[config.mk]
export PLATFORM = ihp-sg13g2
export DESIGN_NAME = serial_adder_mux
export DESIGN_NICKNAME = d
export VERILOG_FILES = /design/src/rtl/adder_pkg.sv /design/src/rtl/mux_8_1.sv /design/src/rtl/serial_adder_mux.sv
export SDC_FILE = /design/constraint.sdc
export NUM_CORES = 1
export LEC_CHECK = 0
export BUFFER_PORTS_ARGS = -buffer_cell sg13g2_buf_4
export CAP_MARGIN = 20
export CORE_ASPECT_RATIO = 2
export CORE_MARGIN = 24
export CORE_UTILIZATION = 30
export DETAILED_ROUTE_END_ITERATION = 10
export GPL_ROUTABILITY_DRIVEN = 0
export PLACE_DENSITY = 0.49
export SLEW_MARGIN = 20
export SYNTH_ARGS = -nofsm -noshare
export SYNTH_HDL_FRONTEND = slang
export SYNTH_SLANG_ARGS = --single-unit
[constraint.sdc]
create_clock -name clk -period 1.5 [get_ports clk]
set_clock_uncertainty 0.15 [all_clocks]
set_input_delay 0.15 -clock clk [delete_from_list [all_inputs] [get_ports clk]]
set_output_delay 0.15 -clock clk [all_outputs]
set_load 0.05 [all_outputs]
[src/rtl/adder_pkg.sv]
// Shared types and constants for the bit-serial, mux-based adder.
// The two LUTs are the full-adder truth tables indexed by {a, b, carry}.
package adder_pkg;

    typedef enum logic [1:0] {
        IDLE = 2'd0,
        RUN  = 2'd1,
        DONE = 2'd2
    } state_t;

    localparam logic [7:0] SUM_LUT   = 8'b1001_0110;
    localparam logic [7:0] CARRY_LUT = 8'b1110_1000;

    // Position of each operand bit inside the 3-bit mux select.
    localparam int SEL_A_BIT = 2;
    localparam int SEL_B_BIT = 1;
    localparam int SEL_C_BIT = 0;

    function automatic logic [2:0] make_sel(input logic a_bit, input logic b_bit, input logic c_bit);
        logic [2:0] s;
        s            = '0;
        s[SEL_A_BIT] = a_bit;
        s[SEL_B_BIT] = b_bit;
        s[SEL_C_BIT] = c_bit;
        return s;
    endfunction

endpackage

[src/rtl/mux_8_1.sv]
// Plain 8:1 multiplexer; with a constant data vector it acts as a 3-input LUT.
module mux_8_1 (
    input  logic [7:0] I,
    input  logic [2:0] s,
    output logic       y
);

    assign y = I[s];

endmodule

[src/rtl/serial_adder_mux.sv]
// Bit-serial WIDTH-bit adder: one sum/carry bit per cycle from two LUT muxes,
// wrapped in a start/busy/done handshake with registered sum and cout.
module serial_adder_mux
    import adder_pkg::*;
#(
    parameter int WIDTH = 8
) (
    input  logic             clk,
    input  logic             rst,
    input  logic             start,
    input  logic [WIDTH-1:0] a,
    input  logic [WIDTH-1:0] b,
    input  logic             cin,
    output logic             busy,
    output logic             done,
    output logic [WIDTH-1:0] sum,
    output logic             cout
);

    localparam int CW = $clog2(WIDTH + 1);
    localparam logic [CW-1:0] LAST_BIT = CW'(WIDTH - 1);

    state_t           state_reg;
    logic [WIDTH-1:0] a_sr_reg;
    logic [WIDTH-1:0] b_sr_reg;
    logic [WIDTH-1:0] res_sr_reg;
    logic             c_reg;
    logic [CW-1:0]    cnt_reg;

    logic [2:0]       sel;
    logic             s_bit;
    logic             c_bit;
    logic [WIDTH-1:0] res_next;

    assign sel = make_sel(a_sr_reg[0], b_sr_reg[0], c_reg);

    mux_8_1 u_sum_mux (
        .I (SUM_LUT),
        .s (sel),
        .y (s_bit)
    );

    mux_8_1 u_carry_mux (
        .I (CARRY_LUT),
        .s (sel),
        .y (c_bit)
    );

    // New sum bit enters at the MSB so the LSB ends up at bit 0 after WIDTH shifts.
    assign res_next = WIDTH'({s_bit, res_sr_reg} >> 1);

    always_ff @(posedge clk or posedge rst) begin
        if (rst) begin
            state_reg  <= IDLE;
            a_sr_reg   <= '0;
            b_sr_reg   <= '0;
            res_sr_reg <= '0;
            c_reg      <= 1'b0;
            cnt_reg    <= '0;
            busy       <= 1'b0;
            done       <= 1'b0;
            sum        <= '0;
            cout       <= 1'b0;
        end else begin
            case (state_reg)
                IDLE, DONE: begin
                    done <= 1'b0;
                    if (start) begin
                        a_sr_reg  <= a;
                        b_sr_reg  <= b;
                        c_reg     <= cin;
                        cnt_reg   <= '0;
                        busy      <= 1'b1;
                        state_reg <= RUN;
                    end else begin
                        busy      <= 1'b0;
                        state_reg <= IDLE;
                    end
                end
                RUN: begin
                    a_sr_reg   <= a_sr_reg >> 1;
                    b_sr_reg   <= b_sr_reg >> 1;
                    res_sr_reg <= res_next;
                    c_reg      <= c_bit;
                    cnt_reg    <= cnt_reg + 1'b1;
                    // Outputs are committed only here, never bit by bit.
                    if (cnt_reg == LAST_BIT) begin
                        sum       <= res_next;
                        cout      <= c_bit;
                        busy      <= 1'b0;
                        done      <= 1'b1;
                        state_reg <= DONE;
                    end
                end
                default: begin
                    busy      <= 1'b0;
                    done      <= 1'b0;
                    state_reg <= IDLE;
                end
            endcase
        end
    end

endmodule

After elaboration in Yosys (flattened, before gate mapping):

Memory sizes are Yosys's and may differ from the RTL's.
Cells that the tools add are included.

* equality and inequality tests: 5
* multiplexer cells: 18
* $lt $le $gt $ge: 1
* add/subtract/negate cells: 1
* reductions and logical operators: 5

Operator list (number)
* one-hot mux 8 bit (2 select lines): 2
* 2-to-1 mux 8 bit: 2
* 2-to-1 mux 1 bit: 8
* one-hot mux 4 bit (2 select lines): 1
* adder 4 x 1 -> 4 bit, second input constant: 1
* equality test 4 x 3 -> 1 bit, second input constant: 1
* less-than comparator 3 x 4 -> 1 bit, second input constant: 1
* 2-to-1 mux 4 bit: 1
* inequality test 2 bit, second input constant: 2
* one-hot mux 1 bit (2 select lines): 2
* one-hot mux 2 bit (2 select lines): 1
* AND reduction 2 bit: 2
* equality test 2 x 1 -> 1 bit, second input constant: 1
* equality test 2 bit, second input constant: 1
* logical NOT 2 bit: 1
* 2-to-1 mux 2 bit: 1
* nonzero test 2 bit: 1
* OR reduction 2 bit: 1

* logic and storage cells: 42
* input port bits: 20
* register bits: 42
* ROM bits: 16
* memories: 2
* output and inout port bits: 11

Memories
* (name not given): words 8, width 1, read ports 1, clocked after Yosys merged registers in 0, write ports 0, line mux_8_1.sv:8 `assign y = I[s];`
* (name not given): words 8, width 1, read ports 1, clocked after Yosys merged registers in 0, write ports 0, line mux_8_1.sv:8

Logic depth before layout (Yosys ltp):

Gate-level depths: netlist of run 1.

* depth after elaboration: 4
* depth in mapped cells: 5
* gate-level depth less buffers: 3

Hierarchy:

From an unflattened synthesis of run 1, not the netlist that was laid out.

* cell total of the unflattened synthesis: 128
* area, all modules: 3307.7 µm²

By module, submodules not included
* serial_adder_mux: cells each 122, instances 1, sequential area each 1910.6 µm², area an instance 3119.0 µm²
* mux_8_1: cells each 3, instances 2, sequential area each 0.0 µm², area an instance 94.3 µm²

Least setup slack after synthesis of run 1:

OpenSTA, ideal clock, no wires.

* path type: reg2reg
* start: register state_reg[0]
* end: register cout
* period minus slack after synthesis: 1190 ps
* path buffers: 2
* library setup time: 123 ps
* path slack: 310 ps
* data required time: 1227 ps
* stages on the path, launching flop included: 6
* data arrival time: 917 ps
* path through: dfrbpq_1 nand2b_1 buf_4 nor3_2 buf_8 mux2_1

* longest elaborated chain between the ends: 2

Ends and longest elaborated chain
* from (decl): line serial_adder_mux.sv:23 `state_t state_reg;`
* from (signal assigned): line serial_adder_mux.sv:54 `state_reg <= IDLE;`
* from (signal assigned): line serial_adder_mux.sv:74 `state_reg <= RUN;`
* from (signal assigned): line serial_adder_mux.sv:77 `state_reg <= IDLE;`
* equality test 2 x 1 -> 1 bit: line serial_adder_mux.sv:65 `case (state_reg)`
* AND reduction 2 bit (no source line)
* to (signal assigned): line serial_adder_mux.sv:89 `cout <= c_bit;`
* to (decl): line serial_adder_mux.sv:17 `output logic cout`

No other way between the ends.
A chain may end at the register's enable or synchronous reset.

Worst setup path after layout of run 1:

* start: register cnt_reg[0]
* end: register cout

* longest elaborated chain between the ends: 2

Ends and longest elaborated chain
* from (decl): line serial_adder_mux.sv:28 `logic [CW-1:0] cnt_reg;`
* from (signal assigned): line serial_adder_mux.sv:85 `cnt_reg <= cnt_reg + 1'b1;`
* equality test 4 x 3 -> 1 bit: line serial_adder_mux.sv:87 `if (cnt_reg == LAST_BIT) begin`
* AND reduction 2 bit (no source line)

No other way between the ends.

==> results.toml, run 1 <==
[layout]
nFillCells = 629
area_delta_synth_final_pct = 21.7
nNetsFinal = 194
drive_gt1_frac = 0.249
register_area_um2 = 1910
multi_input_area_um2 = 1130
num_antenna_cells = 0

[power_and_ir_drop]
power_density_nw_per_um2 = 1060
p_leak_nw = 418
fin_total_pwr_mw = 4.08
vdd_drop_max_mv = 5.75

[routing]
viasPerCell = 5.80
first_iter_violations = 25
wirelength_mm = 5.17
wirelength_metal2_mm = 2.93
vias = 1004
metal3_length_mm = 2.20
detail_route.wl_per_cell_um = 29.9
drc = 0
ant_nets = 0
wl_metal4_um = 28
drt-pass1-iter-count = 3

[clock_network]
numCtsBuffers = 9
clock_latency_ns = 0.17
cts_root_buffer = "buf_8"
cts_sinks = 39
h-tree-depth = 3
cts_tree = "done"
post-cts-setup-buffer-count = 0
clockBufferDepth = 2
clkTransAtPathRegs_ns = 0.03

[floorplanning]
row_count = 37
well_tap_count = 0
die_x_um = 121
core_um2 = 10100
start_util = 0.312
die_h_um = 193
ios = 31
design.die.area_um2 = 23300

[logic_synthesis]
ys.flop_type = "dfrbpq_1"
synth_top_area_share = 0.604
synthCells = 125
synth-seq-cells = 39
synth.avg_cell_area_um2 = 25.3
syn_area_um2 = 3160
synthTopCellsByCount = "47 x mux2_1, 39 x dfrbpq_1, 6 x o21ai_1, 4 x inv_1, 4 x nand3_1"
ys_warn_count = 1
synthDistinctLibCells = 19
yosys-top-cells-area = "dfrbpq_1 60%, mux2_1 27%, o21ai_1 1.7%"
synth_most_common_cell = "mux2_1"
ys_seq_area_frac = 0.604
synth_top_cell_by_area = "dfrbpq_1"
syn_nets = 145

[sta]
tns_ns = 0
rsz0062_at_grt = "no"
fin_hold_ws_ns = 0.0113
drv_fanout = 0
relSlewSlack = 0.900
setup_viol = 0
min_period_ns = 1.21
maxSlewViolCount = 0
hold_viol = 0
finalCritPeriodShare = 0.809
worst_slew_pin_slew_ns = 0.252
max_clock_freq_ghz = 0.825

[outcome]
outcome = "finished clean"

[placed_design]
port_buffers = 30
dp_hpwl_mm = 4.17

[grt]
grt_max_degree = 9
grt_overflow = 0
antenna_found_initial = 0
grt_pass1_vias = 1162
groute.usage.overall = 0.0338
grt_pass1_wl_mm = 8.01

[worst_setup_path]
end_kind = "register"
worstSetupPathType = "reg -> reg"
cp-start-kind = "register"
path_max_fanout = 7
cp.arrival_ns = 1.11
crit_required_ns = 1.40

[flow_run]
maxCapViolCount = 0

[worst_hold_path]
holdCritPathClass = "in -> reg"
-- metrics by stage --
stage               setup slack [ns]  instance area, um^2  instances   util
floorplan                      0.310                 3160        125      -
global placement               0.314                 3620        162  0.357
detailed placement             0.277                 3620        162  0.357
CTS                            0.263                 3850        173  0.380
global route                   0.197                 3850        173  0.380
finish                         0.287                 3850        173  0.380
-- critical path, cell delays in order, from the launching register on --
cell and delay (ns):
dfrbpq_1 0.23, nand2_1 0.14, nor3_2 0.25, buf_8 0.16, mux2_1 0.16
-- worst paths after layout --
path | to | slack, ns | cells past startpoint | startpoint
hold / removal | b_sr_reg[7] | 0.01 | 3 | b[7]
setup / recovery | cout | 0.29 | 4 | cnt_reg[0]
min in group asynchronous | a_sr_reg[4] | 0.13 | 2 | rst
max in group asynchronous | res_sr_reg[3] | 0.71 | 4 | rst
hold reg to reg | a_sr_reg[7] | 0.14 | 2 | a_sr_reg[7]
setup reg to reg | cout | 0.29 | 4 | cnt_reg[0]
-- timing repair --
action	4_1_cts	5_1_grt
hold buffers	1	0
hold endpoints to repair	1	0
gates resized for setup	0	0
setup endpoints to repair	0	0
-- layout by cell type, fill, tap and decap left out, types with 2 or more instances in the layout --
cell type and count:
xnor2_1 2, nand3_1 4, a21oi_1 2, buf_1 11, nand2_1 2, buf_8 10, buf_4 30, dfrbpq_1 39
inv_1 5, buf_2 2, o21ai_1 6, mux2_1 47, nor2b_1 2, nor2_1 2, nand2b_1 3
-- per-layer routing --
metal | global-route usage | vias up | part of all wire
Metal1 | - | 568 | -
Metal2 | 0.0863 | 432 | 0.57
Metal3 | 0.0525 | 4 | 0.43
Metal4 | 0 | 0 | 0.0054
Metal5 | 0 | - | 0
-- where the power goes --
part           total, mW  switching (mW)  internal [mW]
clock network      0.694           0.252          0.441
registers           2.22           0.183           2.04
logic               1.17           0.503          0.663
-- cell families after synthesis --
group / after synthesis / synth area share
and+or+nand+nor: 17 / 0.0505
xor gates and xnor gates: 2 / 0.00918
buffers and inverters: 11 / 0.0396
DFF: 39 / 0.604
muxes: 47 / 0.270
AOI/OAI and AO/OA: 9 / 0.0270
-- final cells by class --
| class | instances | share of cell area |
|---|---|---|
| Clock buffer | 9 | 0.0551 |
| Inverter | 4 | 0.00566 |
| Timing Repair Buffer | 45 | 0.149 |
| Sequential cell | 39 | 0.496 |
| Clock inverter | 1 | 0.00141 |
| Multi-Input combinational cell | 75 | 0.293 |
No activity file was read; power rests on OpenSTA's default activity.
==> inputs of run 2 (changes only) <==
Settings changed: ABC_AREA set to 1, PLACE_DENSITY 0.49 to 0.5.
Clock period 1.5 ns to 1.05 ns, I/O delays scaled along.
==> run 2 against run 1 <==
- hold slack improved by 0.0016 ns
- critical path type unchanged
- routed wire length increased by 19%
- power grew 64%
- non-clock buffer count up 30
- cell count is 62% higher
- largest cell class unchanged
- register-to-register slack worse by 0.24 ns
- flip-flop and latch count unchanged
- first-iteration DRC count is 92% higher
- largest power group unchanged
- clock power grew 60%
- sequential share of layout area shrank 5.7 points
- combinational power grew 99%
- critical path depth rose by 3
==> results.toml, run 2 <==
[clock_network]
clock_latency_ns = 0.17
clkTransAtPathRegs_ns = 0.03
cts_sinks = 39
cts_tree = "done"
numCtsBuffers = 9
cts_root_buffer = "buf_8"
h-tree-depth = 3
clockBufferDepth = 2

[placed_design]
dp_hpwl_mm = 4.69
port_buffers = 30
dp.cells = 247

[routing]
viasPerCell = 5.00
drc = 0
ant_nets = 0
drt-pass1-iter-count = 4
wirelength_mm = 6.16
first_iter_violations = 48
detail_route.wl_per_cell_um = 22.0
vias = 1400

[sta]
relSlewSlack = 0.910
drv_fanout = 0
worst_slew_pin_slew_ns = 0.226
max_clock_freq_ghz = 0.998
finalCritPeriodShare = 0.954
min_period_ns = 1.00
tns_ns = 0
hold_viol = 0
rsz0062_at_grt = "yes"
maxSlewViolCount = 0
setup_viol = 0

[grt]
grt_max_degree = 9
grt_pass1_vias = 1462
grt_overflow = 0
groute.usage.overall = 0.0391
antenna_found_initial = 0
grt_pass1_wl_mm = 9.60

[worst_setup_path]
end_kind = "register"
timing.rr.start = "state_reg[1]"
cp-start-kind = "register"
crit_top_cell = "nand2_1"
worst_path_max_delay_cell = "dfrbpq_2"
worstSetupPathType = "reg -> reg"
crit_chain = "inv_1, nand2_2, buf_1, nor3_2, buf_8, nand2_1, nand2_1"
timing.rr.end = "sum[7]"
worst_path_largest_cell_delay_ns = 0.18
cp.arrival_ns = 0.91
r2r_cells = 7
path_max_fanout = 7
crit_required_ns = 0.96
reg2reg_slack_ns = 0.05

[floorplanning]
row_count = 38
die_x_um = 122
die_h_um = 195
ios = 31
core_um2 = 10500
design.die.area_um2 = 23700
well_tap_count = 0
start_util = 0.308

[power_and_ir_drop]
vdd_drop_max_mv = 13.0
fin_total_pwr_mw = 6.68
p_leak_nw = 413
power_density_nw_per_um2 = 1530

[layout]
drive_gt1_frac = 0.225
area_delta_synth_final_pct = 34.3
fin_cells = 280
nFillCells = 671
layout_common_cells = "57 x nand2_1, 37 x dfrbpq_1, 36 x buf_1, 34 x buf_4, 20 x inv_1"
num_antenna_cells = 0
final_common_cell = "nand2_1"
nNetsFinal = 295

[logic_synthesis]
synth-seq-cells = 39
ys.flop_type = "dfrbpq_1"
syn_nets = 216
syn_area_um2 = 3250
synth_most_common_cell = "nand2_1"
yosys-top-cells-area = "dfrbpq_1 59%, nand2_1 13%, nand3_1 4.5%"
synth.avg_cell_area_um2 = 16.6
synthDistinctLibCells = 19
synthTopCellsByCount = "58 x nand2_1, 39 x dfrbpq_1, 21 x inv_1, 16 x nand3_1, 16 x o21ai_1"
synthCells = 196
synth_top_cell_by_area = "dfrbpq_1"
ys_warn_count = 1
ys_seq_area_frac = 0.589
synth_top_area_share = 0.589

[worst_hold_path]
hold_path_end = "c_reg"
worst_hold_path.num_cells = 3
hold_start = "cin"
holdCritPathClass = "in -> reg"

[outcome]
outcome = "finished clean"

[flow_run]
maxCapViolCount = 0
[run 2: changes by cell type after synthesis, moves of 2 or more]
cell	previous run	this run
nor2_1	2	5
inv_1	4	21
nor3_1	0	2
nand2_1	2	58
nand2_2	0	3
nand2b_1	3	15
nand3_1	4	16
buf_1	0	2
o21ai_1	6	16
buf_4	2	0
mux2_1	47	6
[run 2: layout make-up]
cell class / count / area, um^2 / area share
flip-flops and latches: 39 / 1910 / 0.439
clock buffers: 15 / 256 / 0.0587
inverters: 21 / 118 / 0.0270
repair buffers: 75 / 927 / 0.213
clock inverters: 1 / 5.44 / 0.00125
multi-input cells: 129 / 1140 / 0.261
[run 2: kinds of logic (layout without fill, tap and decap cells)]
logic type,count (synthesis),count (layout),synth area share
simple gates,102,102,0.254
flops,39,39,0.589
buf+inv,28,112,0.0626
compound gates,20,20,0.0564
mux,6,6,0.0335
xor+xnor,1,1,0.00447
[run 2: timing repair]
action | in CTS | in global routing
hold endpoints to repair | 2 | 0
gates resized for setup | 0 | 6
setup buffers | 4 | 11
endpoints found under the setup margin | 3 | 22
pin swaps | 1 | 4
gates cloned | 0 | 0
hold buffers | 2 | 0
[run 2: how the worst max path moves through the flow]
stage                     depth (start not counted)     endpoint          from  slack [ns]
after floorplan                                   5  a_sr_reg[0]  state_reg[0]        0.03
after global placement                            6  a_sr_reg[5]  state_reg[0]        0.01
after detailed placement                          6  a_sr_reg[4]  state_reg[0]      -0.004
after CTS                                         6  a_sr_reg[1]  state_reg[0]       0.002
after global routing                              6  a_sr_reg[1]  state_reg[0]      -0.005
final                                             7       sum[7]  state_reg[1]        0.05
[run 2: stage by stage]
| step | worst slack, ns | hold WS, ns | instance area (um^2) | util |
|---|---|---|---|---|
| after floorplan | 0.0330 | 0.0544 | 3250 | - |
| after global placement | 0.0130 | 0.125 | 3910 | 0.370 |
| after detailed placement | -0.00380 | 0.129 | 3910 | 0.370 |
| after CTS | 0.00177 | 0.00593 | 4250 | 0.403 |
| after global routing | -0.00453 | 0.00927 | 4360 | 0.413 |
| final | 0.0485 | 0.0129 | 4360 | 0.413 |
[run 2: critical path, delay by kind of cell, from the launching register on]
kind	cells	cell delay, ns
flops	1	0.18
buf+inv	3	0.25
simple gates	4	0.31
[run 2: where the power goes]
part           internal [mW]  switching (mW)
Combinational           1.08            1.25
Sequential              3.01           0.221
Clock                  0.695           0.411
Total                   4.79            1.89
[run 2: per-layer routing]
metal | wire length [um] | track usage
Metal4 | 35 | 0
Metal3 | 2630 | 0.0581
Metal2 | 3500 | 0.103
Metal5 | 0 | 0
